**config.mk**
```make
export PLATFORM = asap7
export DESIGN_NAME = usb_rx_pid_decoder
export DESIGN_NICKNAME = d
export VERILOG_FILES = /design/src/rtl/usb_rx_pid_decoder.sv
export SDC_FILE = /design/constraint.sdc
export NUM_CORES = 1
export LEC_CHECK = 0
export ABC_AREA = 0
export CAP_MARGIN = 40
export CORE_MARGIN = 0.5
export CORE_UTILIZATION = 58
export CORNER = BC
export CTS_BUF_LIST = BUFx2_ASAP7_75t_R
export CTS_CLUSTER_DIAMETER = 30
export CTS_CLUSTER_SIZE = 12
export DETAILED_ROUTE_END_ITERATION = 10
export DONT_BUFFER_PORTS = 1
export PLACE_DENSITY = 0.8
export SLEW_MARGIN = 20
export SYNTH_ARGS = -nofsm -noshare
export SYNTH_HDL_FRONTEND = slang
export SYNTH_SLANG_ARGS = --single-unit
export TNS_END_PERCENT = 100
```
**constraint.sdc**
```tcl
# times in ps, capacitances in fF
create_clock -name clk -period 180 [get_ports clk]
set_clock_uncertainty 5 [all_clocks]
set_input_delay 36 -clock clk [delete_from_list [all_inputs] [get_ports clk]]
set_output_delay 36 -clock clk [all_outputs]
set_load 10 [all_outputs]
```
**src/rtl/usb_rx_pid_decoder.sv**
```systemverilog
// Receive-path decoder: captures and validates the PID, forwards bits to rc_crc,
// checks payload length by packet type and holds errors until acknowledged.
module usb_rx_pid_decoder #(
  parameter int PID_BITS = 8,
  parameter int MAX_BITS = 1024,
  parameter int CRC_PID  = 1,
  parameter int CNT_W    = $clog2(MAX_BITS + 2)
) (
  input  logic                  clk,
  input  logic                  rst_n,
  input  logic                  abort,
  input  logic                  start_decode,
  input  logic                  end_decode,
  input  logic                  s_in,
  input  logic                  bit_valid,
  output logic                  s_out,
  output logic                  s_out_valid,
  output logic                  start_rc_crc,
  output logic                  end_rc_crc,
  output logic [PID_BITS/2-1:0] pid,
  output logic [1:0]            pid_type,
  output logic                  pid_valid,
  output logic [CNT_W-1:0]      bit_count,
  output logic                  pkt_ok,
  output logic                  PID_error,
  output logic                  len_error,
  output logic                  bs_decoder_wait,
  input  logic                  rc_PIDerror
);

  localparam int   HALF   = PID_BITS / 2;
  localparam int   IDX_W  = $clog2(PID_BITS);
  localparam logic CRC_ON = (CRC_PID != 0);

  typedef enum logic [2:0] {
    S_IDLE, S_PID, S_PAYLOAD, S_DRAIN, S_DONE, S_ERROR
  } state_t;

  state_t                state, state_nx;
  logic [PID_BITS-2:0]   pid_sr;
  logic [PID_BITS-1:0]   pid_sh;
  logic [IDX_W-1:0]      pid_idx;
  logic                  pid_last;
  logic                  pid_good;
  logic                  started;

  function automatic logic [CNT_W-1:0] sat_inc(input logic [CNT_W-1:0] c);
    return (c >= CNT_W'(MAX_BITS + 1)) ? c : c + CNT_W'(1);
  endfunction

  function automatic logic len_ok(input logic [1:0] t, input logic [CNT_W-1:0] c);
    case (t)
      2'b10:   len_ok = (c == '0);
      2'b01:   len_ok = (c == CNT_W'(16));
      2'b11:   len_ok = (c >= CNT_W'(16)) && (c <= CNT_W'(MAX_BITS)) && (c[2:0] == 3'b000);
      default: len_ok = 1'b1;
    endcase
  endfunction

  // pid_sr keeps the bits received so far; pid_sh is the value including this cycle's bit
  assign pid_sh   = {s_in, pid_sr};
  assign pid_good = (pid_sh[HALF-1:0] == ~pid_sh[PID_BITS-1:HALF]);
  assign pid_last = (pid_idx == IDX_W'(PID_BITS - 1));
  assign pid_type = pid[1:0];

  always_ff @(posedge clk) begin
    if (!rst_n) state <= S_IDLE;
    else        state <= state_nx;
  end

  always_comb begin
    state_nx = state;
    case (state)
      S_IDLE:    if (start_decode) state_nx = S_PID;
      S_PID: begin
        if (end_decode)                state_nx = S_ERROR;
        else if (bit_valid && pid_last) state_nx = pid_good ? S_PAYLOAD : S_DRAIN;
      end
      S_PAYLOAD: if (end_decode) state_nx = len_ok(pid_type, bit_count) ? S_DONE : S_ERROR;
      S_DRAIN:   if (end_decode) state_nx = S_ERROR;
      S_DONE:    state_nx = S_IDLE;
      S_ERROR:   if (rc_PIDerror) state_nx = S_IDLE;
      default:   state_nx = S_IDLE;
    endcase
    if (abort) state_nx = S_IDLE;
  end

  always_comb begin
    s_out_valid     = 1'b0;
    start_rc_crc    = 1'b0;
    end_rc_crc      = 1'b0;
    pkt_ok          = 1'b0;
    bs_decoder_wait = 1'b0;
    case (state)
      S_IDLE: begin
        bs_decoder_wait = 1'b1;
        if (start_decode && CRC_ON) begin
          s_out_valid  = 1'b1;
          start_rc_crc = 1'b1;
        end
      end
      S_PID: begin
        if (end_decode)                  end_rc_crc  = started;
        else if (bit_valid && CRC_ON)    s_out_valid = 1'b1;
      end
      S_PAYLOAD: begin
        if (end_decode) end_rc_crc = started;
        else if (bit_valid) begin
          s_out_valid  = 1'b1;
          start_rc_crc = !started;
        end
      end
      S_DRAIN: if (end_decode) end_rc_crc = started;
      S_DONE:  pkt_ok = 1'b1;
      default: ;
    endcase
    if (abort) begin
      s_out_valid  = 1'b0;
      start_rc_crc = 1'b0;
      end_rc_crc   = 1'b0;
      pkt_ok       = 1'b0;
    end
  end

  assign s_out = s_out_valid & s_in;

  always_ff @(posedge clk) begin
    if (!rst_n) begin
      pid_sr    <= '0;
      pid_idx   <= '0;
      pid       <= '0;
      pid_valid <= 1'b0;
      bit_count <= '0;
      PID_error <= 1'b0;
      len_error <= 1'b0;
      started   <= 1'b0;
    end else if (abort) begin
      pid_valid <= 1'b0;
      bit_count <= '0;
      PID_error <= 1'b0;
      len_error <= 1'b0;
      started   <= 1'b0;
    end else begin
      case (state)
        S_IDLE: if (start_decode) begin
          pid_sr    <= pid_sh[PID_BITS-1:1];
          pid_idx   <= IDX_W'(1);
          pid_valid <= 1'b0;
          bit_count <= '0;
          started   <= CRC_ON;
        end
        S_PID: begin
          if (end_decode) PID_error <= 1'b1;
          else if (bit_valid) begin
            pid_sr  <= pid_sh[PID_BITS-1:1];
            pid_idx <= pid_idx + IDX_W'(1);
            if (pid_last && pid_good) begin
              pid       <= pid_sh[HALF-1:0];
              pid_valid <= 1'b1;
            end
          end
        end
        S_PAYLOAD: begin
          if (end_decode) begin
            if (!len_ok(pid_type, bit_count)) len_error <= 1'b1;
          end else if (bit_valid) begin
            bit_count <= sat_inc(bit_count);
            if (start_rc_crc) started <= 1'b1;
          end
        end
        S_DRAIN: if (end_decode) PID_error <= 1'b1;
        S_ERROR: if (rc_PIDerror) begin
          PID_error <= 1'b0;
          len_error <= 1'b0;
        end
        default: ;
      endcase
    end
  end

endmodule

```
==> results of run 1 <==
==> metal layers <==
metal  vias up  wire (um)  track usage (%)
M3         204        352            27.70
M7           -          0                0
M2        1313        222            27.65
M5           0         21            3.793
M4          30         72            3.203
M6           0          0                0
M1         955          -                -
==> logic make-up after synthesis <==
kind of cell / share of synthesized area, %
AND/OR/NAND/NOR: 29.94
AO/OA/AOI/OAI: 23.04
XOR/XNOR: 3.479
buffers and inverters: 9.805
flip-flops: 33.74
==> per-stage QoR <==
stage | hold WS, ps | cell area [um2] | setup WS [ps] | cells
after floorplan | 30.21 | 28.07 | -39.18 | 224
after global placement | 32.52 | 34.02 | -6.555 | 323
after detailed placement | 32.32 | 34.02 | -9.694 | 323
after CTS | 0.03340 | 36.26 | -47.66 | 348
after global routing | -0.05210 | 38.08 | -54.08 | 360
final | 2.253 | 38.08 | -49.06 | 360
==> what timing repair did <==
action                                 4_1_cts  5_1_grt
endpoints found under the hold margin        5        5
setup endpoints to repair                   19       36
resized for setup                            7       22
hold buffers                                 3        1
pin swaps                                   10       19
cloned                                       1        0
setup buffers                               13       12
==> power by group <==
part / leakage (nW) / total, mW / internal (mW) / switching, mW
combinational: 25.1 / 0.118 / 0.0618 / 0.0558
sequential: 5.34 / 0.281 / 0.275 / 0.00514
clock: 0.364 / 0.152 / 0.0462 / 0.105
==> state kept, by name, summed over array words and instances, names as in the netlist <==
signal     cells
PID_error      1
bit_count     11
len_error      1
pid            4
pid_idx        3
pid_sr         7
pid_valid      1
started        1
state          3
==> final cells by class <==
class                      count  area share (%)
inverter                      33           4.211
clock buffer                   5          0.9571
clock inverter                 3          0.5743
sequential                    32           24.58
multi-input combinational    147           42.69
tap                           50           3.828
timing repair buffer          90           23.16
==> worst paths after layout <==
| check | slack [ps] | startpoint | to | cells after the start |
|---|---|---|---|---|
| setup / recovery | -49 | state[2] | s_out | 6 |
| setup reg to reg | -28 | state[0] | bit_count[8] | 8 |
| hold reg to reg | 34 | pid_valid | pid_valid | 1 |
| hold / removal | 2 | rst_n | pid_sr[6] | 1 |
==> cell usage after synthesis <==
cell      number  share of area, %
AND2x2        10               3.2
AND3x1        15               4.7
AND3x2         1              0.37
AND4x1        11               4.1
AND5x1         2              0.84
AO21x1         2              0.63
AO21x2         1              0.37
AO221x1        2               1.1
AO22x1         1              0.47
AO31x2         1              0.84
AO32x1         4               1.7
AOI21x1        9               3.8
AOI221x1       1              0.74
AOI22x1        1              0.53
BUFx2          6               1.6
BUFx3          1              0.32
BUFx6f         5               2.6
DFFHQNx1      32                34
INVx1         32               5.1
INVx2          1              0.21
NAND2x1       15               4.7
NAND2x2        2               1.1
NAND3x1        1              0.58
NOR2x1         4               1.3
NOR3x1         1              0.58
OA211x2       16               6.7
OA21x2         7               2.6
OA22x2         1              0.53
OAI21x1        6               2.5
OAI22x1        1              0.53
OR2x2          6               1.9
OR3x1         14               4.4
OR3x2          1              0.37
OR4x1          5               1.8
XNOR2x2        3               1.7
XOR2x2         3               1.7
==> key figures, run 1 <==
Power
  • Power Dens Cells: 14430 mW/mm2
  • Leak: approximately 31 nW
  • Design Power: ~0.55 mW
  • Worst vdd ir: 0.004086 V

STA
  • Setup-failing EPs final: 31
  • RSZ-0062 raised after global routing: true
  • Tcrit/Tclk final: 127.3%
  • Worst setup margin: -49.06 ps
  • Slew headroom: between 70% and 80%
  • Fmax: around 4400 MHz
  • Worst Max-Slew Pin Slew: between 70 and 80 ps
  • TNS Setup: -613.7 ps
  • Final max-slew violation count: 0
  • Final min period: around 230 ps
  • Count of final hold-check violations: 0

Cells and area
  • Multi-input logic area: about 16 um2
  • Layout cell share with drive strength beyond 1: a little over half
  • Commonest non-fill, non-tap cell in the layout: BUFx3
  • Final #Nets: ~320
  • Final core occ: 82.27%
  • Register Area: 9.360 um2
  • Most frequent cells in the layout: BUFx3, DFFHQNx1, INVx1, BUFx6f, OA211x2
  • # diodes: 0
  • # fillers: roughly 200
  • Area grow syn2layout: 37.69%

Clock tree
  • Clk Tree Root Cell: BUFx2
  • Max Root-Sink Buffers: 2
  • CTS tree: built
  • Clk slew on worst S/H paths: 25 ps
  • Cts bufs inserted: 5
  • H-tree Lvls: 2
  • # clock sinks: 32
  • Clk Latency, worst-skew pair: 39 ps

Setup path
  • Critical Path Slowest Stage Cell: DFFHQNx1
  • CP bufs+invs: 3
  • Worst path cell trace: BUFx6f > BUFx6f > BUFx3 > AND3x1 > AO21x2 > AND2x4
  • Crit path kind: flip-flop to primary output
  • Critical path launch point type: flip-flop
  • CP Max Fanout: 5
  • Critical Path Sink Type: primary output
  • Largest delay share family, worst path: buffers and inverters
  • Crit path DAT: 188 ps
  • Worst EP required: 139 ps
  • CP max stage delay: around 42 ps
  • Most frequent cell on the critical path: BUFx6f

Floorplan
  • DIE HEIGHT: 7.905 um
  • I/O pin cnt: 34
  • Core area: 46.29 um2
  • Row cnt: 25
  • Die X: 7.905 um
  • Initial Util: 59.75%
  • Die ar.: 62.49 um2

Synth
  • Synth Cell Area: around 28 um2
  • Syn nets: about 230
  • Synth Instances: 224
  • Netlist cell types: 36
  • Synth Warn #: 1
  • Sequential-to-total area share from yosys stat: approximately a third
  • Synth Register Bits: 32
  • Mapped Avg Cell Area: ~0.12 um2

Place
  • Gp weighted congestion: 0.5193
  • I/O Buffers: 0
  • Detail Placement HPWL: roughly 430 um

Detailed routing
  • Routed len/inst: roughly 1.9 um
  • Initial DRC count: 32
  • DR DRC count: 0
  • Antenna viol nets, final: 0
  • Vias: between 2000 and 3000
  • Vias/cell: about 7
  • Drt total wl: ~670 um
  • 1st-pass router iterations: 4

Run
  • Number of max-cap violations: 0

GRT
  • GRT Residual Overflow: 0
  • Largest net degree at the start of global routing: 16
  • First-pass GRT wire length: roughly 980 um
  • Vias in the first global route: ~2300
  • Gr usage total: about an eighth

Outcome
  • Failing checks: negative setup slack
  • Status: finished, violations left

Hold path
  • Hold Crit Class: input port to flip-flop
(Power assumes the default switching activity.)
==> run 2, diff against run 1 <==
SETUP_SLACK_MARGIN = 30.0   (was unset)
==> run 2 against run 1 <==
The flow finishes with violations (negative hold slack, negative setup slack). Cell area increased by 8.1%. Sequential power about the same. Register-to-register slack improved by 11 ps. Global-route usage increased by 1.8 points. Core utilization increased by 6.7 points. Non-clock buffer count increased by 18. Setup slack got worse by 3.2 ps. Count of clock-buffer cells in the layout increased by 1. First-iteration DRC count increased by 13%. Final cell count increased by 5.0%. Via count increased by 7.3%. Flip-flop and latch count unchanged. Critical path type unchanged. Largest power group unchanged.
==> key figures, run 2 (synthesis gave the netlist of run 1 again) <==
Power
  • Sw Pwr: 0.1650 mW (was 0.1663 mW)
  • Worst vdd ir: 0.004051 V (was 0.004086 V)
  • Switching fraction of total power: 29.68% (was 30.25%)
  • Power Dens Cells: 13500 mW/mm2 (was 14430 mW/mm2)
  • Clock power share: 27.3% (was 27.6%)
  • Pint: 0.3909 mW (was 0.3833 mW)
  • Leak: 36.02 nW (was 30.79 nW)
  • Sequential share of power: 50.5% (was 51.0%)
  • Comb power frac: 22.2% (was 21.4%)

Cells and area
  • Largest register by flop count: bit_count (unchanged)
  • Layout cell share with drive strength beyond 1: 60.98% (was 53.55%)
  • Final core occ: 88.94% (was 82.27%)
  • Commonest non-fill, non-tap cell in the layout: BUFx3 (unchanged)
  • Top flop regs: bit_count: 11 flops, pid_sr: 7 flops, pid: 4 flops (unchanged)
  • # diodes: 0 (unchanged)
  • Final #Nets: 335 (was 317)
  • Design Area, Final: 41.17 um2 (was 38.08 um2)
  • Area grow syn2layout: 48.87% (was 37.69%)
  • Most frequent cells in the layout: BUFx3, BUFx6f, DFFHQNx1, OA211x2 (was BUFx3, DFFHQNx1, INVx1, BUFx6f, OA211x2)
  • Number of flip-flops in the largest register: 11 (unchanged)

Detailed routing
  • Initial DRC count: 36 (was 32)
  • 1st-pass router iterations: 4 (unchanged)
  • Vias/cell: 7.101 (was 6.950)
  • DR DRC count: 0 (unchanged)
  • Drt total wl: 801 um (was 669 um)
  • Antenna viol nets, final: 0 (unchanged)
  • M4 WL: 95 um (was 72 um)
  • Vias: 2684 (was 2502)
  • M3 wire len: 416 um (was 352 um)
  • Routed M2 length: 256 um (was 222 um)
  • Routed len/inst: 2.119 um (was 1.858 um)

STA
  • Final min period: 232.2 ps (was 229.1 ps)
  • Fmax: 4306 MHz (was 4366 MHz)
  • Count of final hold-check violations: 1 (was 0)
  • Worst Max-Slew Pin Slew: 40.89 ps (was 70.22 ps)
  • Slew headroom: 87.22% (was 78.06%)
  • Final max-slew violation count: 0 (unchanged)
  • Hold Slack: -0.2779 ps (was 2.253 ps)
  • Setup-failing EPs final: 30 (was 31)
  • Tcrit/Tclk final: 129.0% (was 127.3%)
  • RSZ-0062 raised after global routing: true (unchanged)
  • Worst setup margin: -52.24 ps (was -49.06 ps)
  • TNS Setup: -425.4 ps (was -613.7 ps)

GRT
  • First-pass GRT wire length: 1093 um (was 975 um)
  • Largest net degree at the start of global routing: 16 (unchanged)
  • Gr usage total: 14.69% (was 12.93%)
  • Vias in the first global route: 2394 (was 2276)
  • GRT Residual Overflow: 0 (unchanged)

Hold path
  • Worst hold path startpoint: end_decode (was rst_n)
  • Depth of the worst hold-timing path: 2 (was 1)
  • Hold Crit Class: input port to flip-flop (unchanged)

Run
  • Number of max-cap violations: 0 (unchanged)

Setup path
  • CP startpoint: state[0] (was state[2])
  • CP Max Fanout: 7 (was 5)
  • Critical path launch point type: flip-flop (unchanged)
  • R2R cell count: 8 (unchanged)
  • Crit path kind: flip-flop to primary output (unchanged)
  • Crit path DAT: 191 ps (was 188 ps)
  • Critical Path Sink Type: primary output (unchanged)
  • Worst R2R Start: state[0] (unchanged)
  • Worst EP required: 139 ps (about the same)

Place
  • Detail Placement HPWL: 410 um (was 426.9 um)
  • I/O Buffers: 0 (unchanged)
  • Post-DP Area: 33.53 um2 (was 34.02 um2)
  • Gp weighted congestion: 0.5119 (was 0.5193)

Outcome
  • Failing checks: negative hold slack, negative setup slack (was negative setup slack)
  • Status: finished, violations left (unchanged)

Floorplan
  • Die ar.: 62.49 um2 (unchanged)
  • DIE HEIGHT: 7.905 um (unchanged)
  • Die X: 7.905 um (unchanged)
  • Row cnt: 25 (unchanged)
  • Initial Util: 59.75% (unchanged)
  • Core area: 46.29 um2 (unchanged)
  • I/O pin cnt: 34 (unchanged)

Clock tree
  • Cts bufs inserted: 5 (unchanged)
  • Max Root-Sink Buffers: 2 (unchanged)
  • Clk slew on worst S/H paths: 24 ps (was 25 ps)
  • Clk Latency, worst-skew pair: 39 ps (about the same)
  • CTS tree: built (unchanged)
  • # clock sinks: 32 (unchanged)
  • Clk Tree Root Cell: BUFx2 (unchanged)
  • H-tree Lvls: 2 (unchanged)
run 2: metal layers:
| metal | part of all wire, % | up-vias | track usage (%) |
|---|---|---|---|
| M6 | 0 | 0 | 0 |
| M1 | - | 991 | - |
| M2 | 32 | 1423 | 31.44 |
| M5 | 4.0 | 0 | 4.303 |
| M4 | 12 | 45 | 3.969 |
| M7 | 0 | - | 0 |
| M3 | 52 | 225 | 31.24 |
run 2: power by group through the flow:
stage	clock, mW	sequential (mW)	combinational (mW)
6_report	0.152	0.281	0.123
3_5_place_dp	0	0.291	0.0942
3_3_place_gp	0	0.291	0.0936
5_1_grt	0.157	0.281	0.126
4_1_cts	0.150	0.281	0.111
2_1_floorplan	0	0.294	0.0709
run 2: area by class of cell:
class / count / area, um2
well taps: 50 / 1.458
fillers: 143 / 5.118
clock inverters: 2 / 0.1312
clock buffers: 6 / 0.4374
flip-flops and latches: 32 / 9.433
repair buffers: 108 / 11.50
inverters: 33 / 1.983
multi-input cells: 147 / 16.23
run 2: through the flow:
step	worst slack [ps]	power (mW)	instances
floorplan	-38.21	0.3645	224
global placement	-4.278	0.3849	317
detailed placement	-5.521	0.3856	317
CTS	-48.16	0.5418	362
global route	-55.45	0.5640	378
finish	-52.24	0.5559	378
run 2: path summary, 6_finish.rpt:
check                                    end  slack (ps)
worst max-delay path                   s_out         -52
worst max register to register  bit_count[3]         -18
worst min register to register    pid_idx[2]          47
worst min-delay path                state[1]        -0.3
run 2: critical path, stage by stage, from the launching register on:
cell      delay, ps
DFFHQNx2         48
BUFx6f           18
OR4x1            34
AOI21x1          13
AO21x2           17
AND2x4           22
run 2: what timing repair did:
item / in CTS / in global routing
setup endpoints to repair: 56 / 54
endpoints found under the hold margin: 5 / 5
pin swaps: 22 / 24
setup buffers: 34 / 14
cloned: 1 / 1
hold buffers: 2 / 1
resized for setup: 77 / 13
==> run 3, diff against run 2 <==
CORE_UTILIZATION = 35   (was 58)
PLACE_DENSITY = 0.52   (was 0.8)
clock period = 240 ps   (was 180 ps; I/O delays follow)
==> run 3 against run 2 <==
The flow finishes with violations (negative setup slack). Core utilization down 48 points. First-iteration DRC count rose by 81%. Clock power shrank 31%. Flip-flop and latch count unchanged. Count of clock-buffer cells in the layout unchanged. Sequential share of layout area up 7.2 points. Die area grew 56%. Via count decreased by 24%. Largest cell class unchanged. Largest power group unchanged.
==> key figures, run 3 (synthesis gave the netlist of run 1 again) <==
Floorplan
  • Row cnt: 32 (was 25)
  • Initial Util: 36.37% (was 59.75%)
  • Die X: 9.889 um (was 7.905 um)
  • Die ar.: 97.79 um2 (was 62.49 um2)
  • I/O pin cnt: 34 (unchanged)
  • DIE HEIGHT: 9.889 um (was 7.905 um)
  • Core area: 76.05 um2 (was 46.29 um2)

Run
  • Number of max-cap violations: 0 (unchanged)

Cells and area
  • Most frequent cells in the layout: DFFHQNx1, INVx1, OA211x2, AND3x1, NAND2x1 (was BUFx3, BUFx6f, DFFHQNx1, OA211x2)
  • Number of flip-flops in the largest register: 11 (unchanged)
  • Area grow syn2layout: 12.28% (was 48.87%)
  • # fillers: 384 (was 143)
  • # diodes: 0 (unchanged)
  • Largest register by flop count: bit_count (unchanged)
  • Design Area, Final: 31.06 um2 (was 41.17 um2)
  • Multi-input logic area: 15.92 um2 (was 16.23 um2)
  • Register Area: 9.360 um2 (was 9.433 um2)
  • Final core occ: 40.84% (was 88.94%)
  • Layout cell share with drive strength beyond 1: 35.71% (was 60.98%)
  • Final #Nets: 246 (was 335)
  • Top flop regs: bit_count: 11 flops, pid_sr: 7 flops, pid: 4 flops (unchanged)

Setup path
  • Worst EP required: 187 ps (was 139 ps)
  • Critical Path Slowest Stage Cell: DFFHQNx1 (was DFFHQNx2)
  • CP max stage delay: 43 ps (was 48 ps)
  • CP bufs+invs: 1 (unchanged)
  • Crit path DAT: 188 ps (was 191 ps)
  • R2R cell count: 5 (was 8)
  • Crit path kind: flip-flop to primary output (unchanged)
  • Worst R2R Start: pid_sr[2] (was state[0])
  • Reg-to-reg endpoint: pid[0] (was bit_count[3])
  • Critical path launch point type: flip-flop (unchanged)
  • Worst path cell trace: BUFx3 > NAND2x2 > OR4x1 > AOI21x1 > AO21x2 > AND2x4 (was BUFx6f > OR4x1 > AOI21x1 > AO21x2 > AND2x4)
  • Largest delay share family, worst path: simple AND/OR/NAND/NOR gates (unchanged)
  • CP Max Fanout: 3 (was 7)
  • Critical Path Sink Type: primary output (unchanged)
  • R2R Setup Slk: 44 ps (was -18 ps)

Detailed routing
  • Antenna viol nets, final: 0 (unchanged)
  • Routed len/inst: 1.815 um (was 2.119 um)
  • 1st-pass router iterations: 4 (unchanged)
  • DR DRC count: 0 (unchanged)
  • Initial DRC count: 65 (was 36)
  • Vias/cell: 6.719 (was 7.101)
  • Vias: 2029 (was 2684)
  • Drt total wl: 548 um (was 801 um)

GRT
  • Largest net degree at the start of global routing: 18 (was 16)
  • Gr usage total: 7.126% (was 14.69%)
  • Vias in the first global route: 1792 (was 2394)
  • GRT Residual Overflow: 0 (unchanged)
  • First-pass GRT wire length: 871 um (was 1093 um)

STA
  • Worst Max-Slew Pin Slew: 81.99 ps (was 40.89 ps)
  • Fmax: 4146 MHz
  • Slew headroom: 74.38% (was 87.22%)
  • Setup-failing EPs final: 2 (was 30)
  • Final max-slew violation count: 0 (unchanged)
  • Tcrit/Tclk final: 100.5%
  • Final min period: between 200 and 250 ps
  • Worst setup margin: -1.225 ps (was -52.24 ps)
  • Count of final hold-check violations: 0 (was 1)
  • TNS Setup: -1.314 ps (was -425.4 ps)
  • RSZ-0062 raised after global routing: true (unchanged)

Place
  • Gp weighted congestion: 0.5637 (was 0.5119)
  • Detail Placement HPWL: 400.7 um (was 410 um)
  • I/O Buffers: 0 (unchanged)
  • Post-DP Area: 29.42 um2 (was 33.53 um2)

Clock tree
  • CTS tree: built (unchanged)
  • Clk Tree Root Cell: BUFx2 (unchanged)
  • # clock sinks: 32 (unchanged)
  • Max Root-Sink Buffers: 2 (unchanged)
  • H-tree Lvls: 2 (unchanged)
  • Cts bufs inserted: 5 (unchanged)
  • Cts hold-fix bufs: 0 (was 2)
  • Clk Latency, worst-skew pair: 38 ps (was 39 ps)
  • Clk slew on worst S/H paths: 23 ps (was 24 ps)

Hold path
  • Hold endpoint: pid_idx[1] (was state[1])
  • Depth of the worst hold-timing path: 1 (was 2)
  • Hold Crit Class: input port to flip-flop (unchanged)
  • Worst hold path startpoint: rst_n (was end_decode)

Power
  • Leak: 20.74 nW (was 36.02 nW)
  • Worst vdd ir: 0.002268 V (was 0.004051 V)
  • Power Dens Cells: 12160 mW/mm2 (was 13500 mW/mm2)
  • Design Power: 0.3777 mW (was 0.5559 mW)

Outcome
  • Failing checks: negative setup slack (was negative hold slack, negative setup slack)
  • Status: finished, violations left (unchanged)
run 3: report_power, final:
part           internal, mW  switching, mW  total (mW)
Sequential            0.207        0.00621       0.213
Combinational        0.0279         0.0322      0.0601
Clock                0.0348         0.0700       0.105
run 3: worst max path at each step:
stage	slack (ps)	from	end	cells after the start
finish	-1	state[2]	s_out	6
global route	-9	state[2]	s_out	6
CTS	-1	state[2]	s_out	6
detailed placement	25	state[1]	s_out_valid	5
global placement	27	state[1]	s_out_valid	5
floorplan	9	state[2]	s_out	6
run 3: layout make-up:
| type | instances | share of cell area, % |
|---|---|---|
| Multi-Input combinational cell | 147 | 51.27 |
| Sequential cell | 32 | 30.14 |
| Timing Repair Buffer | 19 | 6.103 |
| Tap cell | 64 | 6.009 |
| Inverter | 33 | 4.883 |
| Clock buffer | 6 | 1.408 |
| Clock inverter | 1 | 0.1878 |
run 3: routing by layer:
layer | vias up | global-route usage [%] | wire length, um
M1 | 812 | - | -
M3 | 113 | 12.42 | 245
M6 | 0 | 0 | 0
M4 | 27 | 2.984 | 50
M7 | - | 0 | 0
M5 | 0 | 2.540 | 22
M2 | 1077 | 17.20 | 230
run 3: worst register-to-register path, stage by stage, from the launching register on:
cell      delay, ps
DFFHQNx1         51
XOR2x2           31
AND4x1           29
AND4x1           44
NAND2x1           9
OA211x2          26
run 3: what timing repair did:
action | 4_1_cts | 5_1_grt
pin swaps | 6 | 2
gates resized for setup | 8 | 5
setup endpoints to repair | 5 | 7
setup buffers | 3 | 5
run 3: through the flow:
step	setup slack [ps]	cells	hold WS (ps)
detailed placement	25.41	287	31.40
floorplan	8.721	224	30.21
CTS	-1.063	297	1.437
finish	-1.225	302	3.533
global route	-9.098	302	0.3349
global placement	27.28	287	31.07
